This design was run with a modified .lib file in place of the original IHP SG13G2 PDK's. Gate delays, capacitances and power were changed (see the excerpt below), so these are not the results of the original IHP SG13G2. The PDK's .lef, .gds and wire RC files are unchanged.

**config.mk**
```make
export PLATFORM = ihp-sg13g2
export DESIGN_NAME = dpram_fifo_ctrl
export DESIGN_NICKNAME = d
export VERILOG_FILES = /design/src/rtl/dpram_fifo_ctrl.sv
export SDC_FILE = /design/constraint.sdc
export NUM_CORES = 1
export LEC_CHECK = 0
export BUFFER_PORTS_ARGS = -buffer_cell sg13g2_buf_2
export CAP_MARGIN = 20
export CORE_MARGIN = 20
export CORE_UTILIZATION = 47
export DETAILED_ROUTE_END_ITERATION = 6
export GPL_ROUTABILITY_DRIVEN = 0
export GPL_TIMING_DRIVEN = 0
export LIB_FILES = /design/modified/sg13g2_stdcell_typ_1p20V_25C.lib
export PLACE_DENSITY_LB_ADDON = 0.12
export SYNTH_ARGS = -nofsm -noshare
export SYNTH_HDL_FRONTEND = slang
export SYNTH_SLANG_ARGS = --single-unit
export TNS_END_PERCENT = 50
```
**constraint.sdc**
```tcl
create_clock -name clk -period 8.3 [get_ports clk]
set_input_delay 0.415 -clock clk [delete_from_list [all_inputs] [get_ports clk]]
set_output_delay 0.415 -clock clk [all_outputs]
set_load 0.005 [all_outputs]
```
**src/rtl/dpram_fifo_ctrl.sv**
```systemverilog
// Streaming FIFO controller driving an external dual-port RAM (port A writes, port B reads).
// A 2-entry output buffer hides the RAM read latency and gives a first-word-fall-through output.
module dpram_fifo_ctrl #(
    parameter int ADDR_WIDTH = 6,
    parameter int DATA_WIDTH = 8
) (
    input  logic                  clk,
    input  logic                  rst_n,
    input  logic                  s_valid,
    output logic                  s_ready,
    input  logic [DATA_WIDTH-1:0] s_data,
    output logic                  m_valid,
    input  logic                  m_ready,
    output logic [DATA_WIDTH-1:0] m_data,
    output logic [ADDR_WIDTH+1:0] level,
    output logic                  ram_we_a,
    output logic [ADDR_WIDTH-1:0] ram_addr_a,
    output logic [DATA_WIDTH-1:0] ram_din_a,
    output logic                  ram_we_b,
    output logic [ADDR_WIDTH-1:0] ram_addr_b,
    output logic [DATA_WIDTH-1:0] ram_din_b,
    input  logic [DATA_WIDTH-1:0] ram_dout_b
);

    localparam int DEPTH = 1 << ADDR_WIDTH;
    localparam logic [ADDR_WIDTH:0] PTR_ONE  = (ADDR_WIDTH+1)'(1);
    localparam logic [ADDR_WIDTH:0] RAM_FULL = (ADDR_WIDTH+1)'(DEPTH);

    logic [ADDR_WIDTH:0]   wr_ptr;
    logic [ADDR_WIDTH:0]   rd_ptr;
    logic [ADDR_WIDTH:0]   ram_used;
    logic                  inflight;
    logic [1:0]            ob_cnt;
    logic [DATA_WIDTH-1:0] ob_head;
    logic [DATA_WIDTH-1:0] ob_tail;
    logic                  ram_full;
    logic                  push;
    logic                  pop;
    logic                  rd_en;
    logic [2:0]            ob_occ;

    // Wrap bit makes full (difference == DEPTH) distinct from empty (difference == 0).
    assign ram_used = wr_ptr - rd_ptr;
    assign ram_full = (ram_used == RAM_FULL);

    assign s_ready = rst_n & ~ram_full;
    assign push    = s_valid & s_ready;
    assign m_valid = (ob_cnt != 2'd0);
    assign m_data  = ob_head;
    assign pop     = m_valid & m_ready;

    // Occupancy the buffer will have once this cycle's pop and pending capture settle.
    assign ob_occ = {1'b0, ob_cnt} + {2'b00, inflight} - {2'b00, pop};
    assign rd_en  = (ram_used != '0) && (ob_occ < 3'd2);

    assign ram_we_a   = push;
    assign ram_addr_a = wr_ptr[ADDR_WIDTH-1:0];
    assign ram_din_a  = s_data;
    assign ram_we_b   = 1'b0;
    assign ram_addr_b = rd_ptr[ADDR_WIDTH-1:0];
    assign ram_din_b  = '0;

    assign level = {1'b0, ram_used}
                 + {{(ADDR_WIDTH+1){1'b0}}, inflight}
                 + {{ADDR_WIDTH{1'b0}}, ob_cnt};

    always_ff @(posedge clk or negedge rst_n) begin
        if (!rst_n) begin
            wr_ptr   <= '0;
            rd_ptr   <= '0;
            inflight <= 1'b0;
            ob_cnt   <= 2'd0;
            ob_head  <= '0;
            ob_tail  <= '0;
        end else begin
            if (push)
                wr_ptr <= wr_ptr + PTR_ONE;
            if (rd_en)
                rd_ptr <= rd_ptr + PTR_ONE;
            inflight <= rd_en;

            // Capture of the RAM word (inflight) and a consumer pop may coincide.
            case ({pop, inflight})
                2'b11: begin
                    if (ob_cnt == 2'd1) begin
                        ob_head <= ram_dout_b;
                    end else begin
                        ob_head <= ob_tail;
                        ob_tail <= ram_dout_b;
                    end
                end
                2'b10: begin
                    ob_head <= ob_tail;
                    ob_cnt  <= ob_cnt - 2'd1;
                end
                2'b01: begin
                    if (ob_cnt == 2'd0)
                        ob_head <= ram_dout_b;
                    else
                        ob_tail <= ram_dout_b;
                    ob_cnt <= ob_cnt + 2'd1;
                end
                default: ;
            endcase
        end
    end

endmodule

```
**ihp-sg13g2_excerpts/config.mk**
```make
# Some lines of ihp-sg13g2/config.mk
# The design's config.mk overrides what is set with ?=.
export DONT_USE_CELLS += \
sg13g2_lgcp_1 \
sg13g2_sighold \
sg13g2_slgcp_1 \
sg13g2_dfrbp_2
export IO_PLACER_V ?= Metal2
export IO_PLACER_H ?= Metal3
export CORE_MARGIN ?= 17.5
export PLACE_DENSITY ?= 0.65
export MIN_ROUTING_LAYER    ?= Metal2
export MAX_ROUTING_LAYER    ?= Metal5
```
**ihp-sg13g2_excerpts/tech.lef**
```lef
# Some lines of ihp-sg13g2/lef/sg13g2_tech.lef
LAYER Metal1
  TYPE ROUTING ;
  DIRECTION HORIZONTAL ;
  PITCH 0.42 ;
  WIDTH 0.16 ;
END Metal1
LAYER Metal2
  TYPE ROUTING ;
  DIRECTION VERTICAL ;
  PITCH 0.48 ;
  WIDTH 0.20 ;
END Metal2
LAYER Metal3
  TYPE ROUTING ;
  DIRECTION HORIZONTAL ;
  PITCH 0.42 ;
  WIDTH 0.20 ;
END Metal3
LAYER Metal4
  TYPE ROUTING ;
  DIRECTION VERTICAL ;
  PITCH 0.48 ;
  WIDTH 0.20 ;
END Metal4
LAYER Metal5
  TYPE ROUTING ;
  DIRECTION HORIZONTAL ;
  PITCH 0.42 ;
  WIDTH 0.20 ;
END Metal5
# Some lines of ihp-sg13g2/lef/sg13g2_stdcell.lef
SITE CoreSite
  CLASS CORE ;
  SIZE 0.48 BY 3.78 ;
END CoreSite
```
**ihp-sg13g2_excerpts/setRC.tcl**
```tcl
# Some lines of ihp-sg13g2/setRC.tcl
# kohm/um and pF/um, for estimates until the routed wires are extracted.
set_layer_rc -layer Metal2 -resistance 2.53519E-03 -capacitance 1.69121E-04
set_layer_rc -layer Metal3 -resistance 1.54329E-03 -capacitance 1.82832E-04
set_layer_rc -layer Metal4 -resistance 6.31424E-04 -capacitance 1.66454E-04
set_layer_rc -layer Metal5 -resistance 6.84051E-04 -capacitance 8.57431E-05
set_wire_rc -signal -resistance 2.07259E-03 -capacitance 1.73072E-04
set_wire_rc -clock -resistance 2.48603E-03 -capacitance 1.44812E-04
```
**ihp-sg13g2_excerpts/modified/cells.lib**
```liberty
/* Modified .lib (not the original IHP SG13G2 values) */
/* An excerpt, not the whole library; the values are the modified ones that the flow read. It holds,
   for a selection of cell families, the type with the most total area after synthesis (run 1). It
   also covers part of the worst setup path after layout (run 1). Some of that path's arcs have
   their delay table, with only the index points near the path's slews and loads. Where several
   tables fit an arc's edges, the slowest sets its delay; tables that set no delay on this path are
   left out. Further tables are examples, with their first few index points only. Other cells,
   attributes and tables are omitted. */
/* /design/modified/sg13g2_stdcell_typ_1p20V_25C.lib (modified) */
library (sg13g2_stdcell_typ_1p20V_25C) {
  delay_model : table_lookup;
  capacitive_load_unit (1,pf);
  leakage_power_unit : "1pW";
  time_unit : "1ns";
  voltage_unit : "1V";
  nom_voltage : 1.2;
  power_lut_template (POWER_7x7ds1) {
    variable_1 : input_transition_time;
    variable_2 : total_output_net_capacitance;
  }
  lu_table_template (TIMING_DELAY_7x7ds1) {
    variable_1 : input_net_transition;
    variable_2 : total_output_net_capacitance;
  }
  power_lut_template (passive_POWER_7x1ds1) {
    variable_1 : input_transition_time;
  }
  cell (sg13g2_a21o_1) {
    area : 12.7008;
    pin (X) {
      direction : "output";
      function : "((A1*A2)+B1)";
      timing () {
        related_pin : "A2";
        timing_sense : positive_unate;
        timing_type : combinational;
        when : "!B1";
        cell_fall (TIMING_DELAY_7x7ds1) {
          index_1 ("0.0966, 0.174, 0.3294, 0.6408");
          index_2 ("0.001, 0.0234, 0.039");
          values ( \
            "0.217477, 0.324954, 0.384549", \
            "0.253362, 0.363111, 0.423195", \
            "0.306916, 0.421691, 0.482462", \
            "0.378629, 0.505339, 0.567263" \
          );
        }
      }
    }
    pin (A1) {
      direction : "input";
      capacitance : 0.00277193;
    }
    pin (A2) {
      direction : "input";
      capacitance : 0.00286349;
    }
    pin (B1) {
      direction : "input";
      capacitance : 0.00268426;
    }
  }
  cell (sg13g2_a221oi_1) {
    area : 14.5152;
    cell_leakage_power : 89.9779;
    pin (Y) {
      direction : "output";
      function : "!((A1*A2)+(B1*B2)+C1)";
    }
    pin (A1) {
      direction : "input";
      capacitance : 0.00302588;
    }
    pin (A2) {
      direction : "input";
      capacitance : 0.00306252;
    }
    pin (B1) {
      direction : "input";
      capacitance : 0.00298302;
    }
    pin (B2) {
      direction : "input";
      capacitance : 0.003081;
    }
    pin (C1) {
      direction : "input";
      capacitance : 0.00291302;
    }
  }
  cell (sg13g2_and4_1) {
    area : 14.5152;
    cell_leakage_power : 80.5118;
    pin (X) {
      direction : "output";
      function : "(A*B*C*D)";
      timing () {
        related_pin : "A";
        timing_sense : positive_unate;
        timing_type : combinational;
        cell_rise (TIMING_DELAY_7x7ds1) {
          index_1 ("0.0186, 0.0966, 0.174");
          index_2 ("0.001, 0.0234, 0.039");
          values ( \
            "0.176364, 0.304808, 0.375438", \
            "0.222983, 0.35249, 0.422995", \
            "0.261059, 0.391987, 0.462962" \
          );
        }
      }
    }
    pin (A) {
      direction : "input";
      capacitance : 0.00286742;
    }
    pin (B) {
      direction : "input";
      capacitance : 0.00301991;
    }
    pin (C) {
      direction : "input";
      capacitance : 0.00301434;
    }
    pin (D) {
      direction : "input";
      capacitance : 0.00302397;
    }
  }
  cell (sg13g2_buf_1) {
    area : 7.2576;
    cell_leakage_power : 80.5314;
    pin (X) {
      direction : "output";
      function : "A";
      internal_power () {
        related_pin : "A";
        rise_power (POWER_7x7ds1) {
          index_1 ("0.0186, 0.0966, 0.174");
          index_2 ("0.001, 0.0234, 0.039");
          values ( \
            "0.00622872, 0.00667562, 0.00666414", \
            "0.00593292, 0.00629923, 0.00638294", \
            "0.00597433, 0.00624305, 0.00625245" \
          );
        }
      }
    }
    pin (A) {
      direction : "input";
      capacitance : 0.00228602;
    }
  }
  cell (sg13g2_buf_16) {
    area : 45.36;
    pin (X) {
      direction : "output";
      function : "A";
      timing () {
        related_pin : "A";
        timing_sense : positive_unate;
        timing_type : combinational;
        cell_fall (TIMING_DELAY_7x7ds1) {
          index_1 ("0.0966, 0.174, 0.3294");
          index_2 ("0.001, 0.3744");
          values ( \
            "0.100157, 0.167888", \
            "0.124746, 0.194519", \
            "0.160312, 0.234926" \
          );
        }
      }
    }
    pin (A) {
      direction : "input";
      capacitance : 0.0172204;
    }
  }
  cell (sg13g2_buf_2) {
    area : 9.072;
    pin (X) {
      direction : "output";
      function : "A";
      timing () {
        related_pin : "A";
        timing_sense : positive_unate;
        timing_type : combinational;
        cell_rise (TIMING_DELAY_7x7ds1) {
          index_1 ("0.0966, 0.174");
          index_2 ("0.001, 0.0468, 0.078");
          values ( \
            "0.0935084, 0.164723, 0.20844", \
            "0.117733, 0.190429, 0.234213" \
          );
        }
      }
    }
    pin (A) {
      direction : "input";
      capacitance : 0.00264545;
    }
  }
  cell (sg13g2_dfrbpq_1) {
    area : 48.9888;
    cell_leakage_power : 408.413;
    pin (Q) {
      direction : "output";
      function : "IQ";
      timing () {
        related_pin : "CLK";
        timing_sense : non_unate;
        timing_type : rising_edge;
        cell_fall (TIMING_DELAY_7x7ds1) {
          index_1 ("0.0186, 0.0966");
          index_2 ("0.001, 0.0234");
          values ( \
            "0.215999, 0.292765", \
            "0.268652, 0.345594" \
          );
        }
      }
    }
    pin (CLK) {
      direction : "input";
      capacitance : 0.00276968;
      internal_power () {
        rise_power (passive_POWER_7x1ds1) {
          index_1 ("0.0186, 0.0966");
          values ( \
            "0.0112677, 0.0108737" \
          );
        }
      }
    }
    pin (D) {
      direction : "input";
      capacitance : 0.00141962;
    }
    pin (RESET_B) {
      direction : "input";
      capacitance : 0.00508666;
    }
    ff (IQ,IQN) {
      clear : "RESET_B'";
      clocked_on : "CLK";
      next_state : "D";
    }
  }
  cell (sg13g2_inv_1) {
    area : 5.4432;
    cell_leakage_power : 45.9923;
    pin (Y) {
      direction : "output";
      function : "!(A)";
      timing () {
        related_pin : "A";
        timing_sense : negative_unate;
        timing_type : combinational;
        cell_rise (TIMING_DELAY_7x7ds1) {
          index_1 ("0.0186, 0.0966, 0.174");
          index_2 ("0.001, 0.0234, 0.039");
          values ( \
            "0.0213873, 0.0882928, 0.133262", \
            "0.0414267, 0.132474, 0.179236", \
            "0.0514377, 0.167471, 0.219686" \
          );
        }
      }
    }
    pin (A) {
      direction : "input";
      capacitance : 0.00398576;
    }
  }
  cell (sg13g2_mux2_1) {
    area : 18.144;
    cell_leakage_power : 133.023;
    pin (X) {
      direction : "output";
      function : "(!S*A0)+(S*A1)";
      timing () {
        related_pin : "A0";
        timing_sense : positive_unate;
        timing_type : combinational;
        cell_rise (TIMING_DELAY_7x7ds1) {
          index_1 ("0.0186, 0.0966, 0.174");
          index_2 ("0.001, 0.0234, 0.039");
          values ( \
            "0.0863164, 0.163473, 0.211971", \
            "0.125117, 0.202637, 0.251241", \
            "0.151521, 0.230016, 0.278776" \
          );
        }
      }
      internal_power () {
        related_pin : "S";
        rise_power (POWER_7x7ds1) {
          index_1 ("0.0186, 0.0966");
          index_2 ("0.001, 0.0234");
          values ( \
            "0.00962138, 0.0100248", \
            "0.00952456, 0.00990753" \
          );
        }
      }
    }
    pin (A0) {
      direction : "input";
      capacitance : 0.00278055;
    }
    pin (A1) {
      direction : "input";
      capacitance : 0.00288461;
    }
    pin (S) {
      direction : "input";
      capacitance : 0.00505031;
    }
  }
  cell (sg13g2_nand2_1) {
    area : 7.2576;
    cell_leakage_power : 37.373;
    pin (Y) {
      direction : "output";
      function : "!(A*B)";
    }
    pin (A) {
      direction : "input";
      capacitance : 0.00282821;
    }
    pin (B) {
      direction : "input";
      capacitance : 0.00291856;
    }
  }
  cell (sg13g2_nand2b_2) {
    area : 14.5152;
    pin (Y) {
      direction : "output";
      function : "!(!A_N*B)";
      timing () {
        related_pin : "A_N";
        timing_sense : positive_unate;
        timing_type : combinational;
        cell_fall (TIMING_DELAY_7x7ds1) {
          index_1 ("0.0186, 0.0966, 0.174");
          index_2 ("0.001, 0.0468, 0.078");
          values ( \
            "0.144847, 0.323761, 0.438555", \
            "0.210506, 0.389805, 0.504748", \
            "0.255487, 0.436994, 0.551977" \
          );
        }
      }
    }
    pin (A_N) {
      direction : "input";
      capacitance : 0.00215569;
    }
    pin (B) {
      direction : "input";
      capacitance : 0.00550335;
    }
  }
  cell (sg13g2_nor2_1) {
    area : 7.2576;
    pin (Y) {
      direction : "output";
      function : "!(A+B)";
      timing () {
        related_pin : "A";
        timing_sense : negative_unate;
        timing_type : combinational;
        cell_rise (TIMING_DELAY_7x7ds1) {
          index_1 ("0.0966, 0.174, 0.3294");
          index_2 ("0.001, 0.0234, 0.039");
          values ( \
            "0.0688911, 0.214242, 0.308827", \
            "0.0823914, 0.242756, 0.338547", \
            "0.098915, 0.292912, 0.395442" \
          );
        }
      }
    }
    pin (A) {
      direction : "input";
      capacitance : 0.00316231;
    }
    pin (B) {
      direction : "input";
      capacitance : 0.00303582;
    }
  }
  cell (sg13g2_nor3_1) {
    area : 9.072;
    cell_leakage_power : 38.0336;
    pin (Y) {
      direction : "output";
      function : "!(A+B+C)";
    }
    pin (A) {
      direction : "input";
      capacitance : 0.00313142;
    }
    pin (B) {
      direction : "input";
      capacitance : 0.00314315;
    }
    pin (C) {
      direction : "input";
      capacitance : 0.00301471;
    }
  }
  cell (sg13g2_o21ai_1) {
    area : 9.072;
    cell_leakage_power : 105.111;
    pin (Y) {
      direction : "output";
      function : "!((A1+A2)*B1)";
      timing () {
        related_pin : "A1";
        timing_sense : negative_unate;
        timing_type : combinational;
        cell_fall (TIMING_DELAY_7x7ds1) {
          index_1 ("0.3294, 0.6408, 1.263");
          index_2 ("0.0234, 0.039");
          values ( \
            "0.25964, 0.33655", \
            "0.335027, 0.428266", \
            "0.441794, 0.563739" \
          );
        }
      }
    }
    pin (A1) {
      direction : "input";
      capacitance : 0.00360756;
    }
    pin (A2) {
      direction : "input";
      capacitance : 0.00357444;
    }
    pin (B1) {
      direction : "input";
      capacitance : 0.0034343;
    }
  }
  cell (sg13g2_or2_1) {
    area : 9.072;
    cell_leakage_power : 81.5754;
    pin (X) {
      direction : "output";
      function : "(A+B)";
      timing () {
        related_pin : "A";
        timing_sense : positive_unate;
        timing_type : combinational;
        cell_rise (TIMING_DELAY_7x7ds1) {
          index_1 ("0.0186, 0.0966, 0.174");
          index_2 ("0.001, 0.0234");
          values ( \
            "0.0563667, 0.122341", \
            "0.0935304, 0.160028", \
            "0.117497, 0.184864" \
          );
        }
      }
    }
    pin (A) {
      direction : "input";
      capacitance : 0.00261688;
    }
    pin (B) {
      direction : "input";
      capacitance : 0.00243495;
    }
  }
  cell (sg13g2_tielo) {
    area : 7.2576;
    cell_leakage_power : 46.8569;
    pin (L_LO) {
      direction : "output";
      function : "0";
    }
  }
  cell (sg13g2_xnor2_1) {
    area : 14.5152;
    cell_leakage_power : 140.232;
    pin (Y) {
      direction : "output";
      function : "!(A^B)";
      timing () {
        related_pin : "A";
        timing_sense : non_unate;
        timing_type : combinational;
        cell_rise (TIMING_DELAY_7x7ds1) {
          index_1 ("0.0186, 0.0966, 0.174");
          index_2 ("0.001, 0.0234");
          values ( \
            "0.0598357, 0.205057", \
            "0.0901316, 0.240441", \
            "0.108952, 0.271004" \
          );
        }
      }
    }
    pin (A) {
      direction : "input";
      capacitance : 0.00635262;
    }
    pin (B) {
      direction : "input";
      capacitance : 0.00574979;
    }
  }
}
```
Results with the modified .lib:
* Cells and area after synthesis (run 1), for the excerpt's cell types *
cells by type
  library cell                   count  area (µm²)
  dfrbpq_1                       33     1616.6
  mux2_1                         26     471.7
  buf_1                          36     261.3
  xnor2_1                        18     261.3
  nor3_1                         16     145.2
  o21ai_1                        15     136.1
  nor2_1                         15     108.9
  nand2_1                        11     79.8
  a221oi_1                       5      72.6
  buf_16                         1      45.4
  inv_1                          8      43.5
  or2_1                          4      36.3
  and4_1                         2      29.0
  nand2b_2                       2      29.0
  a21o_1                         2      25.4
  buf_2                          1      9.1
  tielo                          1      7.3
  types not in the excerpt (22)  66     756.5
  total                          262    4134.9

* Slew, load and delay along the final worst setup path (run 1) *
Extracted parasitics: loads include the wires, and delays are computed at the effective capacitance, not at the whole load.

launch
  path kind = register -> output
  launch clock arrival = 0.2236 ns

arc by arc
  library cell  timing arc  edge in and out  wire delay to the input (ns)  input slew (ns)  load (pF)  arc delay (ns)  output arrival (ns)
  dfrbpq_1      CLK to Q    rise to fall     0.0000                        0.0396           0.0206     0.2974          0.5210
  buf_16        A to X      fall to fall     0.0001                        0.0993           0.0427     0.1084          0.6295
  nand2b_2      A_N to Y    fall to fall     0.0008                        0.0263           0.0080     0.1786          0.8089
  a221oi_1      B1 to Y     fall to rise     0.0000                        0.1208           0.0258     0.5857          1.3946
  o21ai_1       A1 to Y     rise to fall     0.0002                        0.6347           0.0293     0.3685          1.7633
  a21o_1        A2 to X     fall to fall     0.0006                        0.2682           0.0036     0.2991          2.0631
  a221oi_1      B1 to Y     fall to rise     0.0000                        0.0548           0.0245     0.5272          2.5903
  nor4_2        C to Y      rise to fall     0.0003                        0.5949           0.0392     0.2706          2.8611
  nor2_1        A to Y      fall to rise     0.0013                        0.2027           0.0141     0.1828          3.0452
  buf_2         A to X      rise to rise     0.0001                        0.1724           0.0095     0.1307          3.1761

at the end point
  data arrival time = 3.1762 ns
  required time = 7.8850 ns
  setup slack = 4.7088 ns

Results with the modified .lib:
==> results.rst, run 1 <==
.. list-table::
   :header-rows: 1

   * - Metric
     - Value
   * - Status
     - completed
   * - Predominant post-synthesis flop cell
     - sg13g2_dfrbpq_1
   * - Clock buffer count from CTS
     - 9
   * - Clock sink count
     - 33
   * - Starting density of the core
     - 0.487
   * - Number of warnings reported in the yosys synthesis log
     - 1
   * - Skew final
     - 0.00602 ns
   * - Horizontal die dimension
     - roughly 130 um
   * - H-Tree Level Count
     - 3
   * - Maximum buffer depth of the clock tree
     - 2
   * - Fraction of final layout cells with drive strength greater than 1
     - 0.242
   * - Worst-path cell with the longest stage delay
     - sg13g2_a221oi_1
   * - Total I/O pin count
     - 68
   * - Gate count of the mapped netlist
     - 262
   * - Most common cell type on the critical path
     - sg13g2_a221oi_1
   * - Area Overhead vs Synth
     - 19.0%
   * - Critical Path Sink Type
     - primary output
   * - Relative max-transition margin
     - 0.747
   * - Global-route congestion overflow total
     - 0
   * - CP startpoint kind
     - flip-flop
   * - Area after detailed placement
     - 0.00473 mm2
   * - Final Util
     - 0.579
   * - Clock period minus final worst setup slack
     - 3.59 ns
   * - Crit path largest cell delay
     - 0.59 ns
   * - Placeable Area
     - 0.00849 mm2
   * - GRT Overall Usage
     - 0.0633
   * - Register-to-Register Setup Slack
     - 5.00 ns
   * - Drt initial violations
     - 118
   * - Ranking of synthesized cells by instance count
     - sg13g2_buf_1, sg13g2_dfrbpq_1, sg13g2_mux2_1, sg13g2_xnor2_1, sg13g2_nor3_1
   * - Estimated wirelength of the detail-placed design
     - 6180 um
   * - Register cell area after layout
     - 0.00162 mm2
   * - Antenna viol nets, final
     - 0
   * - Post-detailed-route via-to-cell ratio
     - around 5.4
   * - Seq/Total Area, Yosys
     - 0.391
   * - Post-Synthesis Mean Instance Area
     - 15.8 um2
   * - Final design area excluding fillers
     - 0.00492 mm2
   * - Maximum number of pins on one net before global-route repair
     - 9
   * - Maximum clock frequency
     - ~280 MHz
   * - Cell type contributing the most total cell area after synthesis
     - sg13g2_dfrbpq_1
   * - Die Ht
     - 134 um
   * - Clock tree from TritonCTS
     - done
   * - Worst min path class
     - reg -> reg
   * - Share of the clock period used by the worst path
     - 0.433
   * - Global-route wire length before repair
     - 12300 um
   * - DRC Markers
     - 0
   * - RSZ-0062 raised after global routing
     - false
   * - Top cells by area, synth
     - sg13g2_dfrbpq_1, sg13g2_mux2_1, sg13g2_buf_1
   * - Row Count
     - 24
   * - Hold Path Cell Cnt
     - 1
   * - First-pass iteration count of the detailed router
     - 4
   * - Count of inserted antenna diode cells
     - 0
   * - R2R cell count
     - 10
   * - Final-report hold violation count
     - 0
   * - Clock network latency to the later pin of the worst-skew pair
     - 0.23 ns
   * - Count of fill cells added during filler insertion
     - 480
   * - Smallest hold slack
     - 0.399 ns
   * - Clock slew at reported path FFs
     - 0.04 ns
   * - Number of tap cells inserted
     - 0
   * - Count of nets after finishing
     - roughly 360
   * - Kind of critical path
     - reg -> out
   * - Via count
     - 1883
   * - Clock root buffer
     - sg13g2_buf_4
   * - Setup fix buffers added after clock tree synthesis
     - 0
   * - Final number of setup-violating endpoints
     - 0
   * - Number of library cell types mapped by synthesis
     - 39
   * - Number of antenna violations at the first check in global routing
     - 0
   * - Pins over their fanout limit
     - 0
   * - Data arrival time of the critical path
     - around 3.2 ns
   * - Number of register bits inferred by synthesis
     - 33
   * - Chain of cells forming the critical path
     - buf_16 > nand2b_2 > a221oi_1 > o21ai_1 > a21o_1 > a221oi_1 > nor4_2 > nor2_1 > buf_2
   * - Wire per inst
     - 22.6 um
   * - Number of max-slew violations in the final report
     - 0
   * - Worst slew pin tran
     - ~0.63 ns
   * - Fraction of post-synthesis cell area in the top cell type by area
     - 0.391
   * - Number of global-route vias before repair
     - 1999
   * - Post-synthesis cell area
     - 0.00414 mm2
   * - IO Port Bufs
     - 50
   * - Most used standard cell by instance count after synthesis
     - sg13g2_buf_1
   * - Routed WL
     - 7830 um
   * - CP max FO
     - 8
   * - WP data required
     - 7.89 ns
   * - Setup total negative slack
     - 0 ns
   * - Multi-input combinational cell area
     - 0.00208 mm2
   * - Total of cells resized after clock tree synthesis
     - 0
   * - Max Cap Viol
     - 0
   * - Full die area
     - about 0.018 mm2
   * - Hold buffer count at CTS
     - 0
## flip-flops by register name, indices dropped and copies added (netlist names)
name      flops
wr_ptr        7
ob_tail       8
ob_cnt        2
m_data        8
rd_ptr        7
inflight      1
## cells by family after synthesis
logic type	synth area share
XOR/XNOR	0.109
multiplexers	0.114
buffers and inverters	0.104
flip-flops	0.391
AND/OR/NAND/NOR	0.205
other	0.00176
AO/OA/AOI/OAI	0.0754
## final timing paths
check                               start   endpoint
worst min register to register  wr_ptr[6]  wr_ptr[6]
min in group asynchronous           rst_n  rd_ptr[2]
worst max register to register  rd_ptr[1]  rd_ptr[6]
max in group asynchronous           rst_n  m_data[1]
worst min-delay path            wr_ptr[6]  wr_ptr[6]
worst max-delay path            rd_ptr[1]   ram_we_a
## critical path: cells and delay by family (launching register included)
kind / cells / cell delay, ns
AO/OA/AOI/OAI: 4 / 1.79
buffers and inverters: 2 / 0.24
flip-flops: 1 / 0.30
AND/OR/NAND/NOR: 3 / 0.63
## metrics by stage
stage | std cells | setup WS (ns)
floorplan | 270 | 5.49
global placement | 320 | 5.03
detailed placement | 331 | 4.98
CTS | 347 | 4.72
global route | 347 | 4.46
finish | 347 | 4.71
## layout by cell type (no fill, tap or decap), types with 3 or more instances in the layout
cell             Yosys  layout
sg13g2_a221oi_1      5       5
sg13g2_o21ai_1      15      15
sg13g2_buf_2         1      58
sg13g2_buf_4         2      11
sg13g2_xnor2_1      18      18
sg13g2_a22oi_1       3       3
sg13g2_or2_2         3       3
sg13g2_inv_1         8       8
sg13g2_nand3_1       7       7
sg13g2_dfrbpq_1     33      33
sg13g2_nor2b_1       7       7
sg13g2_tielo         1       9
sg13g2_or2_1         4       4
sg13g2_a21oi_1       5       5
sg13g2_xor2_1       13      13
sg13g2_and2_1        3       3
sg13g2_nand2b_1      8       8
sg13g2_nor3_1       16      16
sg13g2_nand2_1      11      11
sg13g2_mux2_1       26      26
sg13g2_nor2_1       15      15
sg13g2_buf_1        36      47
## layer usage
metal | vias to the layer above | GRT usage | routed length [um]
Metal1 | 1046 | - | -
Metal2 | 817 | 0.156 | 4140
Metal3 | 20 | 0.103 | 3550
Metal4 | 0 | 0 | 135
Metal5 | - | 0 | 0
## area by class of cell
type / count / share of cell area
clock buffers: 16 / 0.0395
repair buffers: 61 / 0.108
plain buffers: 41 / 0.0749
multi-input cells: 177 / 0.423
inverters: 10 / 0.0125
flip-flops and latches: 33 / 0.329
tie cells: 9 / 0.0133
Power of run 1 is not shown: default switching activity piles up to over one toggle a cycle in this logic, so the estimate is an artifact.
==> run 2: changes to the inputs <==
--- a/config.mk
+++ b/config.mk
@@ -5,6 +5,7 @@
 export SDC_FILE = /design/constraint.sdc
 export NUM_CORES = 1
 export LEC_CHECK = 0
+export ABC_AREA = 1
 export BUFFER_PORTS_ARGS = -buffer_cell sg13g2_buf_2
 export CAP_MARGIN = 20
 export CORE_MARGIN = 20
==> constraint.sdc (replaced) <==
create_clock -name clk -period 3.6 [get_ports clk]
set_input_delay 0.18 -clock clk [delete_from_list [all_inputs] [get_ports clk]]
set_output_delay 0.18 -clock clk [all_outputs]
set_load 0.005 [all_outputs]
Results with the modified .lib:
==> run 2 against run 1 <==
Register-to-register slack worse by 3.6 ns. Final cell count up 7.2%. Core utilization grew 1.0 points. Routed wire length is 5.6% lower. Via count shrank 4.7%. Critical path depth increased by 1.
==> results.rst, run 2 <==
.. list-table::
   :header-rows: 1

   * - Metric
     - Value
   * - GRT Overall Usage
     - 0.0619 (was 0.0633)
   * - Estimated wirelength of the detail-placed design
     - 6040 um (was 6180 um)
   * - Horizontal die dimension
     - 131 um (was 134 um)
   * - Number of library cell types mapped by synthesis
     - 24 (was 39)
   * - First-pass iteration count of the detailed router
     - 4 (unchanged)
   * - Area Overhead vs Synth
     - 20.0% (was 19.0%)
   * - Share of the clock period used by the worst path
     - 0.640
   * - Most common cell after layout, fill and taps aside
     - sg13g2_buf_2 (unchanged)
   * - CP startpoint kind
     - flip-flop (unchanged)
   * - Worst min path class
     - in -> async (was reg -> reg)
   * - Starting density of the core
     - 0.491 (was 0.487)
   * - Count of inserted antenna diode cells
     - 0 (unchanged)
   * - Clock root buffer
     - sg13g2_buf_4 (unchanged)
   * - Setup fix buffers added after clock tree synthesis
     - 0 (unchanged)
   * - Row Count
     - 23 (was 24)
   * - Number of global-route vias before repair
     - 1888 (was 1999)
   * - Clock buffer count from CTS
     - 9 (unchanged)
   * - Total of cells resized after clock tree synthesis
     - 0 (unchanged)
   * - Clock period minus final worst setup slack
     - approximately 2.3 ns
   * - Ranking of synthesized cells by instance count
     - sg13g2_inv_1, sg13g2_nor2_1, sg13g2_dfrbpq_1, sg13g2_buf_1, sg13g2_xnor2_1 (was sg13g2_buf_1, sg13g2_dfrbpq_1, sg13g2_mux2_1, sg13g2_xnor2_1, sg13g2_nor3_1)
   * - DRC Markers
     - 0 (unchanged)
   * - Final number of setup-violating endpoints
     - 0 (unchanged)
   * - Antenna viol nets, final
     - 0 (unchanged)
   * - Top cells by area, synth
     - sg13g2_dfrbpq_1, sg13g2_xnor2_1, sg13g2_nor2_1 (was sg13g2_dfrbpq_1, sg13g2_mux2_1, sg13g2_buf_1)
   * - Share of the synthesized area in compound gates (AO/OA/AOI/OAI)
     - 0.0762 (was 0.0754)
   * - Count of nets after finishing
     - 387 (was 362)
   * - XOR/XNOR Fraction of Synth Area
     - 0.109 (about the same)
   * - Number of register bits inferred by synthesis
     - 33 (unchanged)
   * - Setup total negative slack
     - 0 ns (unchanged)
   * - Fraction of post-synthesis cell area in the top cell type by area
     - 0.419 (was 0.391)
   * - Relative max-transition margin
     - 0.787 (was 0.747)
   * - Critical Path Sink Type
     - primary output (unchanged)
   * - WP data required
     - 3.42 ns (was 7.89 ns)
   * - Data arrival time of the critical path
     - 2.12 ns (was 3.18 ns)
   * - Via count
     - 1795 (was 1883)
   * - Clock tree from TritonCTS
     - done (unchanged)
   * - Drt initial violations
     - 78 (was 118)
   * - Share of cell area taken by muxes after synthesis
     - 0.0141 (was 0.114)
   * - Maximum number of pins on one net before global-route repair
     - 9 (unchanged)
   * - Maximum buffer depth of the clock tree
     - 2 (unchanged)
   * - Maximum clock frequency
     - around 430 MHz
   * - Post-Synthesis Mean Instance Area
     - 13.3 um2 (was 15.8 um2)
   * - Full die area
     - 0.0170 mm2 (was 0.0179 mm2)
   * - Count of fill cells added during filler insertion
     - 453 (was 480)
   * - Pins over their fanout limit
     - 0 (unchanged)
   * - Most used standard cell by instance count after synthesis
     - sg13g2_inv_1 (was sg13g2_buf_1)
   * - Hold buffer count at CTS
     - 0 (unchanged)
   * - Worst slew pin tran
     - 0.535 ns (was 0.635 ns)
   * - Global-route wire length before repair
     - 11600 um (was 12300 um)
   * - Clock slew at reported path FFs
     - 0.04 ns (about the same)
   * - RSZ-0062 raised after global routing
     - false (unchanged)
   * - Global-route congestion overflow total
     - 0 (unchanged)
   * - Post-synthesis cell area
     - 0.00386 mm2 (was 0.00414 mm2)
   * - Final Util
     - 0.590 (was 0.579)
   * - Register cell area after layout
     - 0.00162 mm2 (unchanged)
   * - Largest family of logic cells by synthesized area
     - simple AND/OR/NAND/NOR gates (unchanged)
   * - Most used cells in the layout excluding fill and tap cells
     - sg13g2_buf_2, sg13g2_inv_1, sg13g2_nor2_1, sg13g2_buf_1, sg13g2_dfrbpq_1 (was sg13g2_buf_2, sg13g2_buf_1, sg13g2_dfrbpq_1, sg13g2_mux2_1, sg13g2_xnor2_1)
   * - Max Cap Viol
     - 0 (unchanged)
   * - IO Port Bufs
     - 50 (unchanged)
   * - Number of tap cells inserted
     - 0 (unchanged)
   * - Clock sink count
     - 33 (unchanged)
   * - Number of antenna violations at the first check in global routing
     - 0 (unchanged)
   * - Multi-input combinational cell area
     - 0.00168 mm2 (was 0.00208 mm2)
   * - Skew final
     - 0.00342 ns (was 0.00602 ns)
   * - Wire per inst
     - 19.9 um (was 22.6 um)
   * - Gate count of the mapped netlist
     - 289 (was 262)
   * - Number of max-slew violations in the final report
     - 0 (unchanged)
   * - Routed WL
     - 7390 um (was 7830 um)
   * - Die Ht
     - 131 um (was 134 um)
   * - Placeable Area
     - 0.00785 mm2 (was 0.00849 mm2)
   * - Kind of critical path
     - reg -> out (unchanged)
   * - Synthesized-area fraction occupied by and/or/nand/nor cells
     - 0.236 (was 0.205)
   * - Total I/O pin count
     - 68 (unchanged)
   * - CP max FO
     - 6 (was 8)
   * - H-Tree Level Count
     - 3 (unchanged)
   * - Cell type contributing the most total cell area after synthesis
     - sg13g2_dfrbpq_1 (unchanged)
   * - Seq/Total Area, Yosys
     - 0.419 (was 0.391)
   * - Predominant post-synthesis flop cell
     - sg13g2_dfrbpq_1 (unchanged)
   * - Fraction of final layout cells with drive strength greater than 1
     - 0.253 (was 0.242)
   * - Post-detailed-route via-to-cell ratio
     - 4.83 (was 5.43)
   * - Final-report hold violation count
     - 0 (unchanged)
   * - Clock network latency to the later pin of the worst-skew pair
     - 0.23 ns (about the same)
   * - Number of warnings reported in the yosys synthesis log
     - 1 (unchanged)
   * - Status
     - completed (unchanged)
==> run 2: changes by cell type in the layout (fill, tap and decap cells not counted), sizes merged, moves of 5 or more <==
cell	before	now
a21oi	5	11
a221oi	5	0
a22oi	3	9
buf	118	106
inv	10	57
mux2	26	3
nand2	11	21
nand2b	10	1
nand3	7	0
nor2	16	50
o21ai	15	10
or2	7	0
xnor2	18	23
xor2	13	6
==> run 2: cell families after synthesis <==
| group | after synthesis |
|---|---|
| muxes | 3 |
| DFF | 33 |
| AOI/OAI and AO/OA | 30 |
| other | 1 |
| buffers and inverters | 88 |
| and+or+nand+nor | 105 |
| xor gates and xnor gates | 29 |
==> run 2: final cells by class <==
class                      instances  share of cell area
buffer                            31              0.0490
clock buffer                      16              0.0420
inverter                          57              0.0702
multi-input combinational        167               0.363
sequential                        33               0.349
tie                                9              0.0141
timing repair buffer              59               0.112
==> run 2: worst max-delay path: stages, from the launching register on <==
cell             delay (ns)
sg13g2_dfrbpq_1        0.39
sg13g2_xnor2_1         0.20
sg13g2_xnor2_1         0.15
sg13g2_o21ai_1         0.17
sg13g2_inv_1           0.06
sg13g2_o21ai_1         0.16
sg13g2_nand2_2         0.19
sg13g2_nor3_2          0.15
sg13g2_nand2_1         0.20
sg13g2_xnor2_1         0.14
sg13g2_buf_2           0.09
==> run 2: through the flow <==
step                      hold slack (ns)  instance area [um2]  worst slack [ns]  cells
final                               0.177                 4630              1.30    372
after global routing                0.152                 4630              1.08    372
after CTS                           0.164                 4630              1.27    372
after detailed placement            0.391                 4430              1.48    356
after global placement              0.386                 4370              1.56    347
after floorplan                     0.316                 3910              1.81    297
==> run 2: final timing paths <==
check | from | depth (start not counted) | endpoint | slack [ns]
setup / recovery | wr_ptr[0] | 10 | level[6] | 1.30
hold / removal | rst_n | 1 | ob_tail[7] | 0.18
setup reg to reg | wr_ptr[1] | 15 | rd_ptr[5] | 1.45
hold reg to reg | ob_tail[2] | 2 | ob_tail[2] | 0.40
max in group asynchronous | rst_n | 3 | m_data[7] | 2.82
min in group clk | ram_dout_b[4] | 2 | ob_tail[4] | 0.18
==> run 2: routing by layer <==
layer   wire length, um  vias up  GRT usage
Metal1                -     1035          -
Metal2             4210      752      0.164
Metal4               28        0          0
Metal5                0        -          0
Metal3             3150        8     0.0932
Power of run 2 is left out for the same reason.
==> run 3: changes to the inputs <==
==> constraint.sdc (replaced) <==
create_clock -name clk -period 2.3 [get_ports clk]
set_input_delay 0.115 -clock clk [delete_from_list [all_inputs] [get_ports clk]]
set_output_delay 0.115 -clock clk [all_outputs]
set_load 0.005 [all_outputs]
Results with the modified .lib:
==> run 3 against run 2 <==
Clock-buffer cell count unchanged. First-iteration DRC count up 36%. Critical path depth up 1. Critical endpoint is now ram_we_a. Die area unchanged. Flip-flop and latch count unchanged. Global-route usage unchanged. Final cell count up 0.27%. Critical path type unchanged. Non-clock buffer count up 1.
==> results.rst, run 3 (synthesis results as in run 2) <==
.. list-table::
   :header-rows: 1

   * - Metric
     - Value
   * - Status
     - completed (unchanged)
   * - Critical Path Sink Type
     - primary output (unchanged)
   * - Total I/O pin count
     - 68 (unchanged)
   * - Antenna viol nets, final
     - 0 (unchanged)
   * - Setup total negative slack
     - 0 ns (unchanged)
   * - Clock network latency to the later pin of the worst-skew pair
     - 0.22 ns (was 0.23 ns)
   * - Drt initial violations
     - 106 (was 78)
   * - Global-route congestion overflow total
     - 0 (unchanged)
   * - Maximum buffer depth of the clock tree
     - 2 (unchanged)
   * - Starting density of the core
     - 0.491 (unchanged)
   * - Clock root buffer
     - sg13g2_buf_4 (unchanged)
   * - Clock period minus final worst setup slack
     - 2.09 ns
   * - Skew final
     - 0.00284 ns (was 0.00342 ns)
   * - Crit Reg-Reg Startpoint
     - rd_ptr[2] (was wr_ptr[1])
   * - Clock tree from TritonCTS
     - done (unchanged)
   * - Via count
     - 1800 (was 1795)
   * - Maximum number of pins on one net before global-route repair
     - 9 (unchanged)
   * - Endpoint of the lowest-slack register-to-register path
     - rd_ptr[5] (unchanged)
   * - Kind of critical path
     - reg -> out (unchanged)
   * - CP max FO
     - 8 (was 6)
   * - Clock buffer count from CTS
     - 9 (unchanged)
   * - DRC Markers
     - 0 (unchanged)
   * - Area after detailed placement
     - 0.00443 mm2 (unchanged)
   * - Hold Path Cell Cnt
     - 2
   * - Full die area
     - 0.0170 mm2 (unchanged)
   * - GRT Overall Usage
     - 0.0619 (unchanged)
   * - Hold Path Origin
     - ram_dout_b[4]
   * - Final design area excluding fillers
     - 0.00465 mm2 (was 0.00463 mm2)
   * - Share of the clock period used by the worst path
     - 0.908
   * - Count of inserted antenna diode cells
     - 0 (unchanged)
   * - Most common cell after layout, fill and taps aside
     - sg13g2_buf_2 (unchanged)
   * - Number of global-route vias before repair
     - 1888 (unchanged)
   * - Fraction of final layout cells with drive strength greater than 1
     - 0.268 (was 0.253)
   * - Data arrival time of the critical path
     - 1.97 ns (was 2.12 ns)
   * - Count of nets after finishing
     - 388 (was 387)
   * - Hold-critical path endpoint
     - ob_tail[4]
   * - Relative max-transition margin
     - 0.789 (was 0.787)
   * - Register-to-Register Setup Slack
     - 0.25 ns (was 1.45 ns)
   * - WP data required
     - 2.18 ns (was 3.42 ns)
   * - Number of antenna violations at the first check in global routing
     - 0 (unchanged)
   * - Wire per inst
     - 19.8 um (was 19.9 um)
   * - H-Tree Level Count
     - 3 (unchanged)
   * - Final-report hold violation count
     - 0 (unchanged)
   * - First-pass iteration count of the detailed router
     - 4 (unchanged)
   * - Final number of setup-violating endpoints
     - 0 (unchanged)
   * - Worst slew pin tran
     - 0.529 ns (was 0.535 ns)
   * - IO Port Bufs
     - 50 (unchanged)
   * - Placeable Area
     - 0.00785 mm2 (unchanged)
   * - Post-detailed-route via-to-cell ratio
     - 4.83 (about the same)
   * - Global-route wire length before repair
     - 11600 um (unchanged)
   * - Row Count
     - 23 (unchanged)
   * - Most used cells in the layout excluding fill and tap cells
     - sg13g2_buf_2, sg13g2_inv_1, sg13g2_nor2_1, sg13g2_buf_1, sg13g2_dfrbpq_1 (unchanged)
   * - CP startpoint kind
     - flip-flop (unchanged)
   * - Maximum clock frequency
     - about 480 MHz
   * - Die Ht
     - 131 um (unchanged)
   * - Worst min path class
     - in -> reg (was in -> async)
   * - Area Overhead vs Synth
     - 20.5% (was 20.0%)
   * - Routed WL
     - 7370 um (was 7390 um)
   * - Number of max-slew violations in the final report
     - 0 (unchanged)
   * - Pins over their fanout limit
     - 0 (unchanged)
   * - Clock slew at reported path FFs
     - 0.04 ns (about the same)
   * - R2R cell count
     - 14 (was 15)
   * - Estimated wirelength of the detail-placed design
     - 6040 um (unchanged)
   * - Number of tap cells inserted
     - 0 (unchanged)
   * - Horizontal die dimension
     - 131 um (unchanged)
   * - Clock sink count
     - 33 (unchanged)
   * - Max Cap Viol
     - 0 (unchanged)
## run 3: cell count changes in the layout (fill, tap and decap cells not counted), sizes merged
| cell | delta |
|---|---|
| buf | +1 |
## run 3: what timing repair did
item | 4_1_cts | 5_1_grt
resized for setup | 0 | 6
hold buffers | 0 | 0
setup buffers | 0 | 1
setup endpoints to repair | 0 | 8
## run 3: critical path, cell delays in order (launching register included)
cell and delay (ns):
sg13g2_dfrbpq_1 0.32, sg13g2_inv_2 0.08, sg13g2_nor2_2 0.09, sg13g2_nand2b_1 0.17, sg13g2_xnor2_1 0.15, sg13g2_nor3_1 0.15
sg13g2_nand2_1 0.15, sg13g2_nor2_1 0.08, sg13g2_nor2b_2 0.13, sg13g2_nor2b_2 0.23, sg13g2_nor3_2 0.10, sg13g2_buf_2 0.10
## run 3: worst max-delay path by stage
stage                     startpoint  slack [ns]        end
after floorplan            wr_ptr[1]        0.55  rd_ptr[3]
after global placement     wr_ptr[0]        0.30  rd_ptr[5]
after detailed placement   wr_ptr[1]        0.18  rd_ptr[5]
after CTS                  wr_ptr[0]        0.04   level[6]
after global routing       rd_ptr[2]       -0.01   ram_we_a
final                      rd_ptr[2]        0.21   ram_we_a
## run 3: layout make-up
type | count | area, um2
multi-input combinational | 167 | 1680
buffer | 31 | 227
sequential | 33 | 1620
inverter | 57 | 325
clock buffer | 16 | 194
fill | 452 | 3200
timing repair buffer | 60 | 528
tie | 9 | 65.3
## run 3: through the flow
stage          hold slack (ns)   util  setup slack (ns)  std cells
2_1_floorplan            0.251      -             0.547        297
3_3_place_gp             0.339  0.557             0.299        347
3_5_place_dp             0.346  0.565             0.177        356
4_1_cts                 0.0988  0.590            0.0383        372
5_1_grt                 0.0869  0.592           -0.0100        373
6_report                 0.113  0.592             0.212        373
## run 3: per-layer routing
layer / vias up / global-route usage / wire [um] / share of wire
Metal5: - / 0 / 0 / 0
Metal4: 0 / 0 / 81 / 0.011
Metal3: 18 / 0.0932 / 3170 / 0.43
Metal2: 746 / 0.164 / 4120 / 0.56
Metal1: 1036 / - / - / -
Power of run 3 is left out for the same reason.
